[src/rtl/pwm_multi_ch.sv]
// Multi-channel PWM with byte-wide register bank and period-boundary shadow reload.
// Optional sticky period-end interrupt enabled by defining PWM_IRQ_EN.
module pwm_multi_ch #(
  parameter int unsigned NUM_CH = 4,
  parameter int unsigned ADDR_W = 5,
  parameter logic [7:0]  ID_VAL = 8'h97
) (
  input  logic              clk,
  input  logic              rst_n,
  input  logic              wr_en,
  input  logic [ADDR_W-1:0] addr,
  input  logic [7:0]        wr_data,
  output logic [7:0]        rd_data,
  input  logic [NUM_CH-1:0] start_ext,
  output logic [NUM_CH-1:0] pwm,
  output logic [NUM_CH-1:0] period_end,
  output logic              irq
);

  localparam logic [15:0] HighRst = 16'h8214;
  localparam logic [15:0] FreqRst = 16'hC350;

  typedef enum logic {StIdle, StRun} state_e;

  logic [NUM_CH-1:0] ctrl_q;
  logic [NUM_CH-1:0] en;
  logic [NUM_CH-1:0] wrap;
  logic [NUM_CH-1:0] status_rd;
  logic [NUM_CH-1:0] mask_rd;
  logic [NUM_CH-1:0] pwm_q;
  logic [NUM_CH-1:0] pe_q;
  logic [15:0]       high_q    [NUM_CH];
  logic [15:0]       freq_q    [NUM_CH];
  logic [15:0]       high_sh_q [NUM_CH];
  logic [15:0]       freq_sh_q [NUM_CH];
  logic [15:0]       cnt_q     [NUM_CH];
  state_e            state_q   [NUM_CH];

  logic              ctrl_we;
  logic [NUM_CH-1:0] hl_we, hm_we, fl_we, fm_we;
  logic [ADDR_W-3:0] word;

  // Channel c occupies the 4-byte word at index c+1.
  assign word = addr[ADDR_W-1:2];

  always_comb begin
    ctrl_we = wr_en && (addr == ADDR_W'(1));
    hl_we   = '0;
    hm_we   = '0;
    fl_we   = '0;
    fm_we   = '0;
    for (int c = 0; c < int'(NUM_CH); c++) begin
      if (wr_en && (word == (ADDR_W-2)'(c + 1))) begin
        unique case (addr[1:0])
          2'd0:    hl_we[c] = 1'b1;
          2'd1:    hm_we[c] = 1'b1;
          2'd2:    fl_we[c] = 1'b1;
          default: fm_we[c] = 1'b1;
        endcase
      end
    end
  end

  assign en = ctrl_q | start_ext;

  always_comb begin
    wrap = '0;
    for (int c = 0; c < int'(NUM_CH); c++) begin
      wrap[c] = (state_q[c] == StRun) && en[c] && (freq_sh_q[c] != 16'd0) &&
                (cnt_q[c] == freq_sh_q[c] - 16'd1);
    end
  end

  always_ff @(posedge clk or negedge rst_n) begin
    if (!rst_n) begin
      ctrl_q <= '0;
      for (int c = 0; c < int'(NUM_CH); c++) begin
        high_q[c] <= HighRst;
        freq_q[c] <= FreqRst;
      end
    end else begin
      if (ctrl_we) ctrl_q <= wr_data[NUM_CH-1:0];
      for (int c = 0; c < int'(NUM_CH); c++) begin
        if (hl_we[c]) high_q[c][7:0]  <= wr_data;
        if (hm_we[c]) high_q[c][15:8] <= wr_data;
        if (fl_we[c]) freq_q[c][7:0]  <= wr_data;
        if (fm_we[c]) freq_q[c][15:8] <= wr_data;
      end
    end
  end

  always_ff @(posedge clk or negedge rst_n) begin
    if (!rst_n) begin
      pwm_q <= '0;
      pe_q  <= '0;
      for (int c = 0; c < int'(NUM_CH); c++) begin
        state_q[c]   <= StIdle;
        cnt_q[c]     <= 16'd0;
        high_sh_q[c] <= HighRst;
        freq_sh_q[c] <= FreqRst;
      end
    end else begin
      for (int c = 0; c < int'(NUM_CH); c++) begin
        if (state_q[c] == StIdle) begin
          cnt_q[c] <= 16'd0;
          pwm_q[c] <= 1'b0;
          pe_q[c]  <= 1'b0;
          if (en[c]) begin
            high_sh_q[c] <= high_q[c];
            freq_sh_q[c] <= freq_q[c];
            state_q[c]   <= StRun;
          end
        end else if (!en[c]) begin
          // Abort immediately; the current period is not finished.
          state_q[c] <= StIdle;
          cnt_q[c]   <= 16'd0;
          pwm_q[c]   <= 1'b0;
          pe_q[c]    <= 1'b0;
        end else if (freq_sh_q[c] == 16'd0) begin
          cnt_q[c] <= 16'd0;
          pwm_q[c] <= 1'b0;
          pe_q[c]  <= 1'b0;
        end else begin
          pwm_q[c] <= (cnt_q[c] < high_sh_q[c]);
          pe_q[c]  <= wrap[c];
          if (wrap[c]) begin
            cnt_q[c]     <= 16'd0;
            high_sh_q[c] <= high_q[c];
            freq_sh_q[c] <= freq_q[c];
          end else begin
            cnt_q[c] <= cnt_q[c] + 16'd1;
          end
        end
      end
    end
  end

  assign pwm        = pwm_q;
  assign period_end = pe_q;

`ifdef PWM_IRQ_EN
  logic [NUM_CH-1:0] status_q;
  logic [NUM_CH-1:0] mask_q;
  logic              irq_q;
  logic              status_we;
  logic              mask_we;

  assign status_we = wr_en && (addr == ADDR_W'(2));
  assign mask_we   = wr_en && (addr == ADDR_W'(3));

  always_ff @(posedge clk or negedge rst_n) begin
    if (!rst_n) begin
      status_q <= '0;
      mask_q   <= '0;
      irq_q    <= 1'b0;
    end else begin
      // Write-1-to-clear, with a same-cycle set taking priority.
      status_q <= (status_q & ~(status_we ? wr_data[NUM_CH-1:0] : {NUM_CH{1'b0}})) | wrap;
      if (mask_we) mask_q <= wr_data[NUM_CH-1:0];
      irq_q <= |(status_q & mask_q);
    end
  end

  assign status_rd = status_q;
  assign mask_rd   = mask_q;
  assign irq       = irq_q;
`else
  assign status_rd = '0;
  assign mask_rd   = '0;
  assign irq       = 1'b0;
`endif

  always_comb begin
    rd_data = 8'h00;
    if (addr == ADDR_W'(0))      rd_data = ID_VAL;
    else if (addr == ADDR_W'(1)) rd_data = 8'(ctrl_q);
    else if (addr == ADDR_W'(2)) rd_data = 8'(status_rd);
    else if (addr == ADDR_W'(3)) rd_data = 8'(mask_rd);
    for (int c = 0; c < int'(NUM_CH); c++) begin
      if (word == (ADDR_W-2)'(c + 1)) begin
        unique case (addr[1:0])
          2'd0:    rd_data = high_q[c][7:0];
          2'd1:    rd_data = high_q[c][15:8];
          2'd2:    rd_data = freq_q[c][7:0];
          default: rd_data = freq_q[c][15:8];
        endcase
      end
    end
  end

endmodule

[config.mk]
export PLATFORM = asap7
export DESIGN_NAME = pwm_multi_ch
export DESIGN_NICKNAME = d
export VERILOG_FILES = /design/src/rtl/pwm_multi_ch.sv
export SDC_FILE = /design/constraint.sdc
export NUM_CORES = 1
export LEC_CHECK = 0
export BUFFER_PORTS_ARGS = -buffer_cell BUFx3_ASAP7_75t_R
export CAP_MARGIN = 20
export CORE_MARGIN = 1
export CORE_UTILIZATION = 48
export CORNER = TC
export CTS_CLUSTER_SIZE = 8
export DETAILED_ROUTE_END_ITERATION = 16
export HOLD_SLACK_MARGIN = 3.0
export PLACE_DENSITY = 0.68
export SYNTH_ARGS = -nofsm -noshare
export SYNTH_HDL_FRONTEND = slang
export SYNTH_SLANG_ARGS = --single-unit
[constraint.sdc]
# times in ps, capacitances in fF
create_clock -name clk -period 1010 [get_ports clk]
set_input_delay 50.5 -clock clk [delete_from_list [all_inputs] [get_ports clk]]
set_output_delay 50.5 -clock clk [all_outputs]
set_load 1 [all_outputs]
# == Word-level counts from Yosys, hierarchy flattened ==
# Cells that the tools add are included.
# totals
out_inout_bits,17
ff_bits,336
# classes
order_cmp,4
n_mux,114
addsub,8
reduce_logical,32
eq_ne,19
bitwise,1
# op_table
cell,count
$mux 16,56
$pmux 8 s3,4
$add 16x1->16 const B,4
$eq 16x16->1,4
$logic_not 16->1,4
$lt 16x16->1,4
$reduce_bool 16->1,4
$sub 16x1->16 const B,4
$mux 1,48
$mux 8,5
$logic_and 1x1->1,17
$ne 2x2->1 const B,8
$reduce_and 3->1,4
$eq 3x2->1 const B,2
$eq 5x1->1 const B,1
$logic_not 5->1,1
$mux 4,1
$or 4x4->4,1
$eq 3x1->1 const B,1
$eq 3x3->1 const B,1
$reduce_or 3->1,1
$eq 2x1->1 const B,1
$eq 2x2->1 const B,1
$logic_not 2->1,1

# == Logic depth before layout (Yosys ltp) ==
# Gate-level depths: netlist of the first run.
# logic_depth
ltp_word,8
ltp_mapped,10
mapped_depth_nobuf,7

# == Worst setup path before layout of the first run ==
# Ideal clock, no wire load.
# synth_path
path_kind,register -> register
from,reg freq_sh_q[2] (netlist name)
to,reg freq_sh_q[8] (netlist name)
arrival_ps,394.5
setup_slack_ps,588.8
synth_period_minus_slack_ps,421.2
setup_time_ps,26.8
stages_incl_launch_ff,11
t_required_ps,983.2
path_cell_list,DFFASRHQNx1 -> BUFx2 -> AND4x1 -> AND5x1 -> XNOR2x2 -> OR5x1 -> OR5x1 -> AO21x1 -> BUFx2 -> BUFx2 -> AOI21x1
# synth_via
elab_chain_len,5
# synth_lines
element,line_no,rtl
from (decl),35,logic [15:0] freq_sh_q [NUM_CH];
"from (signal, indexed assignment)",100,freq_sh_q[c] <= FreqRst;
"from (signal, indexed assignment)",110,freq_sh_q[c] <= freq_q[c];
"from (signal, indexed assignment)",129,freq_sh_q[c] <= freq_q[c];
$sub 16x1->16 or $reduce_bool 16->1 (tied branches),"70, 69",
$eq 16x16->1 or $logic_and 1x1->1 (tied branches),"70, 69",
$logic_and 1x1->1,69,wrap[c] = (state_q[c] == StRun) && en[c] && (freq_sh_q[c] != 16'd0) &&
$ne 2x2->1 (no source line),-,
$reduce_and 3->1 (no source line) (*),-,
# Mark *: on every way between the ends. The rest lies on a longest branch, timed or not.
# A chain may end at the register's enable or synchronous reset.

# == Final worst setup path of the first run ==
# layout_path
from,reg freq_sh_q[18] (netlist name)
to,reg high_sh_q[20] (netlist name)
# layout_via
elab_chain_len,5
# layout_lines
element,line_no,rtl
$sub 16x1->16 or $reduce_bool 16->1 (tied branches),"70, 69",
$eq 16x16->1 or $logic_and 1x1->1 (tied branches),"70, 69",
$logic_and 1x1->1,69,
$ne 2x2->1 (no source line),-,
$reduce_and 3->1 (no source line) (*),-,
"to (signal, indexed assignment)",99,high_sh_q[c] <= HighRst;
"to (signal, indexed assignment)",109,high_sh_q[c] <= high_q[c];
"to (signal, indexed assignment)",128,high_sh_q[c] <= high_q[c];
to (decl),34,logic [15:0] high_sh_q [NUM_CH];
# Marks and branches as above.

==> out/metrics.yaml, run 1 <==
finish:
  diodes: 0
  fillers: 3058
  nets: 2362
  multi_input_area_um2: 147
  finalCoreUtilization: 0.534
  syn_to_final_growth_pct: 9.94
  final-seq-area_um2: 127
  layout_common_cells: "DFFASRHQNx1, TIEHIx1, INVx1"
  layout-drive-gt1-share: 0.255
min_path:
  hold_path_class: "in2reg"
  hold_depth: 3
setup_path:
  crit_type: "reg2reg"
  cp_max_fo: 34
  cp_data_arrival_time_ps: 672
  rr_worst_depth: 9
  end_kind: "register"
  required_ps: 1086
  cp-start-kind: "register"
floorplan:
  num_rows: 91
  start_util: 0.485
  die_y_um: 26.8
  die_w_um: 26.8
  dieArea_um2: 719
  core-area_um2: 609
  num_io_pins: 37
power:
  internal_power_mw: 1.15
  total_power_mw: 1.72
  power_frac_seq: 0.398
  ir_worst_vdd_mv: 2.02
  swShare: 0.334
  power_density_nw_per_um2: 5310
  power.share.clock: 0.278
  comb_power_share: 0.325
  p_leak_nw: 227
  p_sw_mw: 0.575
detailed_routing:
  wl_m3_mm: 3.19
  wl_m4_um: 626
  viasPerCell: 8.02
  post_drt_wl_per_cell_um: 2.50
  num_vias: 20200
  dr.pass1.iters: 4
  drt_iter0_drc: 456
  drc: 0
  antenna_left: 0
  wl_m2_mm: 2.39
  routed_wl_mm: 6.30
timing:
  slew_violations: 26
  fin_crit_sh: 0.591
  tns_ps: 0
  fin_skew_ps: 11.2
  slew_headroom: -0.0753
  period_needed_ps: 597
  tightest_slew_ps: 344
  rsz0062_at_grt: "false"
  setup_viol: 0
  hold_viol: 0
  max_freq_ghz: 1.68
synthesis:
  yosys_warnings: 1
  async_flop_share: 1.00
  synth_cell_types: 43
  synth-seq-cells: 336
  seq_area_frac_synth: 0.431
  syn_inst: 2043
  syn_area_per_cell_um2: 0.145
  synth_flop_cell: "DFFASRHQNx1"
  synth_area_um2: 296
global_routing:
  grt-ovfl-total: 0
  grt_max_degree: 125
  grt_pass1_vias: 17700
  grt_pass1_wl_mm: 9.74
  grtUsageTotal: 0.103
status:
  status: "finished, violations left"
  violations: "slew limit"
cts:
  htreeDepth: 2
  cts_setup_buffers: 0
  clock_latency_ps: 98
  cts_tree: "built"
  numCtsBuffers: 47
  clk_path_buf_depth: 3
  cts_root_buf: "BUFx8"
  cts.sinks: 336
  cts.clk_slew.worst_paths_ps: 10
place:
  io_buffers: 35
  hpwlAfterDp_mm: 4.31
  gp_congestion: 0.559
flow_run:
  cap_viol_max_count: 0
## timing repair
action / 4_1_cts / 5_1_grt
endpoints found under the setup margin: 0 / 0
hold buffers: 18 / 0
endpoints found under the hold margin: 205 / 0
## power by group through the flow
stage          clock [mW]  combinational [mW]  sequential (mW)
2_1_floorplan           0               0.534            0.638
3_3_place_gp            0               0.547            0.689
3_5_place_dp            0               0.554            0.692
4_1_cts             0.482               0.558            0.686
5_1_grt             0.497               0.585            0.697
6_report            0.479               0.560            0.686
## Yosys cell counts (38+ instances only)
cell type	count	area, um2
AO21x1	161	14.1
INVx1	208	9.10
DFFASRHQNx1	336	127
OA211x2	79	9.21
OA21x2	118	12.0
AND4x1	57	5.82
NAND2x1	134	11.7
OR3x1	59	5.16
AND3x1	94	8.22
NOR2x1	82	7.17
XOR2x2	58	9.30
AOI211x1	38	6.65
BUFx2	132	9.62
AOI22x1	66	9.62
AOI21x1	70	8.16
XNOR2x2	61	9.78
AND2x2	101	8.84
## per-stage QoR
stage,cell area [um2],worst slack (ps),hold WS (ps),std cells
after floorplan,310,589,23.8,2378
after global placement,308,434,57.1,2457
after detailed placement,308,426,57.5,2457
after CTS,325,420,8.67,2525
after global routing,325,396,10.0,2525
final,325,413,13.1,2525
## critical path, stage by stage, from the launching register on
cell and delay [ps]:
DFFASRHQNx1 85, AND5x2 76, AND5x1 55, AOI221x1 32
OA211x2 54, AND5x1 26, BUFx3 38, NOR2x1 99
BUFx3 60, OA21x2 29
## routing by layer
layer | global-route usage | part of all wire
M2 | 0.255 | 0.38
M3 | 0.211 | 0.51
M4 | 0.0228 | 0.099
M5 | 0.0143 | 0.016
M6 | 0 | 0
M7 | 0 | 0
## registers in the layout (all words and copies together) (netlist names)
| name | count |
|---|---|
| freq_sh_q | 64 |
| cnt_q | 64 |
| high_q | 64 |
| state_q | 4 |
| ctrl_q | 4 |
| period_end | 4 |
| high_sh_q | 64 |
| pwm | 4 |
| freq_q | 64 |
## cell families (layout without fill, tap and decap cells)
logic type               count (synthesis)  in the layout  share of synthesized area
AO/OA/AOI/OAI                          594            594                      0.232
XOR/XNOR                               119            119                     0.0646
adder cells (fa/ha/maj)                 23             23                     0.0102
buffers and inverters                  358            323                     0.0704
flip-flops                             336            336                      0.431
other                                    2            337                   0.000296
AND/OR/NAND/NOR                        611            611                      0.192
## path summary, 6_finish.rpt
check                               from            end  slack [ps]
max                        freq_sh_q[18]  high_sh_q[20]         413
min                           wr_data[6]     high_q[46]          13
max reg2reg                freq_sh_q[18]  high_sh_q[20]         413
min reg2reg                   high_q[38]  high_sh_q[38]          54
max in group asynchronous          rst_n  high_sh_q[63]         755
min in group asynchronous          rst_n     freq_q[23]          18
## area by class of cell
class,count,area share
Clock buffer,48,0.0451
Clock inverter,2,0.00162
Tie cell,337,0.0454
Inverter,208,0.0280
Timing Repair Buffer,65,0.0181
Sequential cell,336,0.392
Tap cell,182,0.0163
Multi-Input combinational cell,1347,0.453
No activity file was read; power rests on OpenSTA's default activity.
==> inputs of run 2 (changes only) <==
==> constraint.sdc (replaced) <==
# times in ps, capacitances in fF
create_clock -name clk -period 600 [get_ports clk]
set_input_delay 30 -clock clk [delete_from_list [all_inputs] [get_ports clk]]
set_output_delay 30 -clock clk [all_outputs]
set_load 1 [all_outputs]
==> run 2 against run 1 <==
Effect of this change: the flow still finishes with violations (slew limit); highest routed layer is now M6; clock-buffer cell count unchanged; global-route usage up 0.23 points; sequential power up 69%.
==> out/metrics.yaml, run 2 (synthesis gave the netlist of run 1 again) <==
cts:
  cts_hold_buffers: 45  # was 18
  cts.sinks: 336  # unchanged
  cts_root_buf: "BUFx8"  # unchanged
  clock_latency_ps: 98  # about the same
  htreeDepth: 2  # unchanged
  clk_path_buf_depth: 3  # unchanged
  cts_setup_buffers: 0  # unchanged
  cts_tree: "built"  # unchanged
  numCtsBuffers: 47  # unchanged
  cts.clk_slew.worst_paths_ps: 11  # was 10 ps
timing:
  rsz0062_at_grt: "false"  # unchanged
  hold_viol: 0  # unchanged
  tightest_slew_ps: 325  # was 344 ps
  fin_crit_sh: 0.856  # was 0.591
  period_needed_ps: 514  # was 597 ps
  fin_skew_ps: 10.7  # was 11.2 ps
  holdWs_ps: 9.46  # was 13.1 ps
  setup_viol: 0  # unchanged
  timing.final.ws_setup_ps: 86.5  # was 413 ps
  slew_violations: 15  # was 26
  max_freq_ghz: 1.95  # was 1.68 GHz
  tns_ps: 0  # unchanged
  slew_headroom: -0.0154  # was -0.0753
place:
  placed_area_um2: 309  # was 308 um2
  io_buffers: 35  # unchanged
  hpwlAfterDp_mm: 4.40  # was 4.31 mm
  dp_slack_ps: 88.0  # was 426 ps
  gp_congestion: 0.562  # was 0.559
floorplan:
  start_util: 0.485  # unchanged
  die_y_um: 26.8  # unchanged
  core-area_um2: 609  # unchanged
  dieArea_um2: 719  # unchanged
  die_w_um: 26.8  # unchanged
  num_rows: 91  # unchanged
  num_io_pins: 37  # unchanged
global_routing:
  grtUsageTotal: 0.105  # was 0.103
  grt_pass1_wl_mm: 9.92  # was 9.74 mm
  grt_max_degree: 117  # was 125
  grt-ovfl-total: 0  # unchanged
  grt_pass1_vias: 18000  # was 17.7k
power:
  power_frac_seq: 0.397  # was 0.398
  p_leak_nw: 231  # was 227 nW
  p_sw_mw: 0.972  # was 0.575 mW
  swShare: 0.334  # about the same
  ir_worst_vdd_mv: 2.88  # was 2.02 mV
  power.share.clock: 0.277  # was 0.278
  power_density_nw_per_um2: 8870  # was 5310 nW/um2
  comb_power_share: 0.326  # was 0.325
  internal_power_mw: 1.94  # was 1.15 mW
detailed_routing:
  routed_wl_mm: 6.42  # was 6.30 mm
  antenna_left: 0  # unchanged
  drt_iter0_drc: 549  # was 456
  viasPerCell: 8.00  # was 8.02
  drc: 0  # unchanged
  post_drt_wl_per_cell_um: 2.50  # about the same
  dr.pass1.iters: 5  # was 4
  num_vias: 20500  # was 20.2k
finish:
  diodes: 0  # unchanged
  nets: 2401  # was 2,362
  fin_area_um2: 328  # was 325 um2
  finalCoreUtilization: 0.539  # was 0.534
  syn_to_final_growth_pct: 11.0  # was 9.94%
  layout-drive-gt1-share: 0.267  # was 0.255
  layout_common_cells: "DFFASRHQNx1, TIEHIx1, INVx1"  # unchanged
setup_path:
  crit_type: "reg2reg"  # unchanged
  end_kind: "register"  # unchanged
  crit_path_frequent_cell: "AND5x1"
  cp-start-kind: "register"  # unchanged
  required_ps: 676  # was 1086 ps
  crit_buf_inv: 1  # was 2
  cp_cell_sequence: "AND5x2 -> AND5x1 -> AOI221x1 -> OA211x2 -> AND5x1 -> BUFx3 -> NOR2x1 -> AND3x1"  # was AND5x2 -> AND5x1 -> AOI221x1 -> OA211x2 -> AND5x1 -> BUFx3 -> NOR2x1 -> BUFx3 -> OA21x2
  path_delay_family: "simple AND/OR/NAND/NOR gates"  # unchanged
  max_stage_delay_ps: 84  # was 99 ps
  slowest_stage: "DFFASRHQNx1"  # was NOR2x1
  cp_data_arrival_time_ps: 589  # was 672 ps
  cp_max_fo: 33  # was 34
status:
  violations: "slew limit"  # unchanged
  status: "finished, violations left"  # unchanged
flow_run:
  cap_viol_max_count: 0  # unchanged
min_path:
  hold_path_class: "in2reg"  # unchanged
run 2: changes by cell type in the layout (fill, tap and decap cells not counted), sizes merged:
cell | previous run | this run
BUF | 113 | 152
run 2: final timing paths:
| path | startpoint | end | slack [ps] | cells after the start |
|---|---|---|---|---|
| hold reg to reg | high_q[51] | high_sh_q[51] | 56 | 1 |
| max in group asynchronous | rst_n | high_sh_q[63] | 403 | 6 |
| setup / recovery | freq_sh_q[18] | cnt_q[22] | 86 | 8 |
| setup reg to reg | freq_sh_q[18] | cnt_q[22] | 86 | 8 |
| min in group asynchronous | rst_n | high_q[8] | 15 | 6 |
| hold / removal | start_ext[3] | cnt_q[5] | 9 | 5 |
run 2: layout make-up:
class	instances	area (um2)
fillers	3099	281
multi-input cells	1347	147
flip-flops and latches	336	127
tie cells	337	14.7
clock buffers	48	14.7
repair buffers	104	9.10
inverters	208	9.10
well taps	182	5.31
clock inverters	2	0.525
run 2: metrics by stage:
| stage | instances | power (mW) |
|---|---|---|
| 6_report | 2564 | 2.91 |
| 2_1_floorplan | 2378 | 1.97 |
| 3_3_place_gp | 2466 | 2.08 |
| 5_1_grt | 2564 | 3.00 |
| 3_5_place_dp | 2466 | 2.10 |
| 4_1_cts | 2561 | 2.91 |
run 2: power groups by stage:
stage	Combinational (mW)	Clock [mW]	Sequential, mW
final	0.948	0.805	1.16
after global placement	0.923	0	1.16
after global routing	0.993	0.833	1.17
after detailed placement	0.936	0	1.16
after floorplan	0.899	0	1.07
after CTS	0.945	0.810	1.16
run 2: layer usage:
layer / up-vias / routed length (um) / global-route usage
M1: 7368 / - / -
M2: 11700 / 2380 / 0.258
M3: 1311 / 3300 / 0.219
M4: 114 / 639 / 0.0230
M5: 4 / 97 / 0.0143
M6: 0 / 3 / 0
M7: - / 0 / 0
run 2: worst min-delay path, stage by stage:
cell and delay [ps]:
BUFx2 15, BUFx3 16, NOR2x1 14, AOI211x1 23
AND3x1 21
==> inputs of run 3 (changes only) <==
--- a/config.mk
+++ b/config.mk
@@ -6,7 +6,7 @@
 export NUM_CORES = 1
 export LEC_CHECK = 0
 export BUFFER_PORTS_ARGS = -buffer_cell BUFx3_ASAP7_75t_R
-export CAP_MARGIN = 20
+export CAP_MARGIN = 10
 export CORE_MARGIN = 1
 export CORE_UTILIZATION = 48
 export CORNER = TC
@@ -14,6 +14,7 @@
 export DETAILED_ROUTE_END_ITERATION = 16
 export HOLD_SLACK_MARGIN = 3.0
 export PLACE_DENSITY = 0.68
+export REMOVE_ABC_BUFFERS = 1
 export SYNTH_ARGS = -nofsm -noshare
 export SYNTH_HDL_FRONTEND = slang
 export SYNTH_SLANG_ARGS = --single-unit
==> run 3 against run 2 <==
Effect of this change: the flow now finishes without violations; final area up 0.10%; non-clock buffer count decreased by 3; first-iteration DRC count is 4.9% higher; combinational power is essentially flat; cell count is 0.12% lower; critical path type unchanged; highest routed layer unchanged.
==> out/metrics.yaml, run 3 (synthesis gave the netlist of run 1 again) <==
timing:
  slew_violations: 0  # was 15
  setup_viol: 0  # unchanged
  hold_viol: 0  # unchanged
  timing.final.ws_setup_ps: 78.8  # was 86.5 ps
  tightest_slew_ps: 319  # was 325 ps
  fin_skew_ps: 12.2  # was 10.7 ps
  fin_crit_sh: 0.869  # was 0.856
  period_needed_ps: 521  # was 514 ps
  max_freq_ghz: 1.92  # was 1.95 GHz
  holdWs_ps: 2.90  # was 9.46 ps
  rsz0062_at_grt: "false"  # unchanged
  slew_headroom: 0.00261  # was -0.0154
detailed_routing:
  post_drt_wl_per_cell_um: 2.55  # was 2.50 um
  antenna_left: 0  # unchanged
  viasPerCell: 8.00  # about the same
  drc: 0  # unchanged
  wl_m4_um: 648  # was 639 um
  drt_iter0_drc: 576  # was 549
  num_vias: 20500  # about the same
  wl_m2_mm: 2.39  # was 2.38 mm
  routed_wl_mm: 6.53  # was 6.42 mm
  dr.pass1.iters: 4  # was 5
  wl_m3_mm: 3.35  # was 3.30 mm
place:
  dp_slack_ps: 107  # was 88.0 ps
  hpwlAfterDp_mm: 4.43  # was 4.40 mm
  io_buffers: 35  # unchanged
  gp_congestion: 0.569  # was 0.562
setup_path:
  end_kind: "register"  # unchanged
  required_ps: 670  # was 676 ps
  cp_data_arrival_time_ps: 591  # was 589 ps
  crit_type: "reg2reg"  # unchanged
  max_stage_delay_ps: 92  # was 84 ps
  cp_max_fo: 35  # was 33
  cp_cell_sequence: "AND5x2 -> AND4x2 -> AND4x1 -> AND5x1 -> AOI21x1 -> OR4x1 -> BUFx10 -> AOI22x1"  # was AND5x2 -> AND5x1 -> AOI221x1 -> OA211x2 -> AND5x1 -> BUFx3 -> NOR2x1 -> AND3x1
  slowest_stage: "DFFASRHQNx1"  # unchanged
  cp-start-kind: "register"  # unchanged
floorplan:
  start_util: 0.485  # unchanged
  num_io_pins: 37  # unchanged
  die_w_um: 26.8  # unchanged
  die_y_um: 26.8  # unchanged
  num_rows: 91  # unchanged
  dieArea_um2: 719  # unchanged
  core-area_um2: 609  # unchanged
cts:
  cts_setup_buffers: 0  # unchanged
  clk_path_buf_depth: 3  # unchanged
  numCtsBuffers: 47  # unchanged
  cts.sinks: 336  # unchanged
  cts_tree: "built"  # unchanged
  cts_hold_buffers: 47  # was 45
  cts.clk_slew.worst_paths_ps: 11  # about the same
  htreeDepth: 2  # unchanged
  clock_latency_ps: 102  # was 98 ps
  cts_root_buf: "BUFx8"  # unchanged
power:
  p_leak_nw: 231  # about the same
  ir_worst_vdd_mv: 2.85  # was 2.88 mV
  power_density_nw_per_um2: 8900  # was 8870 nW/um2
  total_power_mw: 2.92  # was 2.91 mW
finish:
  layout-drive-gt1-share: 0.266  # was 0.267
  syn_to_final_growth_pct: 11.1  # was 11.0%
  diodes: 0  # unchanged
  fillers: 3099  # unchanged
  layout_common_cells: "DFFASRHQNx1, TIEHIx1, INVx1"  # unchanged
  nets: 2398  # was 2,401
global_routing:
  grt_pass1_wl_mm: 10.0  # was 9.92 mm
  grtUsageTotal: 0.107  # was 0.105
  grt_max_degree: 107  # was 117
  grt_pass1_vias: 18300  # was 18.0k
  grt-ovfl-total: 0  # unchanged
flow_run:
  cap_viol_max_count: 0  # unchanged
min_path:
  hold_path_class: "in2async"  # was in2reg
status:
  status: "finished, final reports clean"  # was finished, violations left
[run 3: changes by cell type in the layout (fill, tap and decap cells not counted)]
cell,delta
CKINVDCx11,-1
BUFx6f,+2
INVx8,-1
CKINVDCx16,+1
BUFx2,-1
CKINVDCx20,+1
BUFx3,-4
[run 3: final timing paths]
check                      cells past startpoint  slack, ps       endpoint     startpoint
setup reg to reg                               8         79  high_sh_q[58]  freq_sh_q[49]
setup / recovery                               8         79  high_sh_q[58]  freq_sh_q[49]
hold / removal                                 5          3  period_end[2]          rst_n
hold reg to reg                                1         53  high_sh_q[34]     high_q[34]
min in group clk                               5         10     high_q[13]     wr_data[5]
max in group asynchronous                      5        447  freq_sh_q[38]          rst_n
[run 3: per-layer routing]
metal  vias to the layer above  share of wire  track usage
M1                        7362              -            -
M2                       11700           0.37        0.259
M3                        1293           0.51        0.221
M4                         120          0.099       0.0216
M5                           2          0.023       0.0207
M6                           0        0.00015            0
M7                           -              0            0
[run 3: final cells by class]
class                   instances  area (um2)  area share
multi-input cells            1347         147       0.448
repair buffers                101        8.97      0.0273
well taps                     182        5.31      0.0162
clock buffers                  48        14.7      0.0447
tie cells                     337        14.7      0.0449
inverters                     208        9.10      0.0277
flip-flops and latches        336         127       0.388
clock inverters                 2       0.991     0.00302
[run 3: report_power, final]
part | total (mW) | switching (mW) | internal (mW)
Sequential | 1.16 | 0.268 | 0.888
Combinational | 0.948 | 0.416 | 0.532
Clock | 0.819 | 0.297 | 0.522
[run 3: critical path: cells and delay by family (launching register included)]
kind / cells / cell delay (ps)
compound gates: 2 / 37
buf+inv: 1 / 52
flops: 1 / 92
simple gates: 5 / 282
[run 3: through the flow]
stage | utilization | std cells | cell area (um2) | TNS (ps)
after global placement | 0.508 | 2464 | 309 | 0
final | 0.539 | 2561 | 328 | 0
after CTS | 0.539 | 2561 | 328 | 0
after floorplan | - | 2228 | 298 | -1775
after global routing | 0.539 | 2561 | 328 | 0
after detailed placement | 0.508 | 2464 | 309 | 0
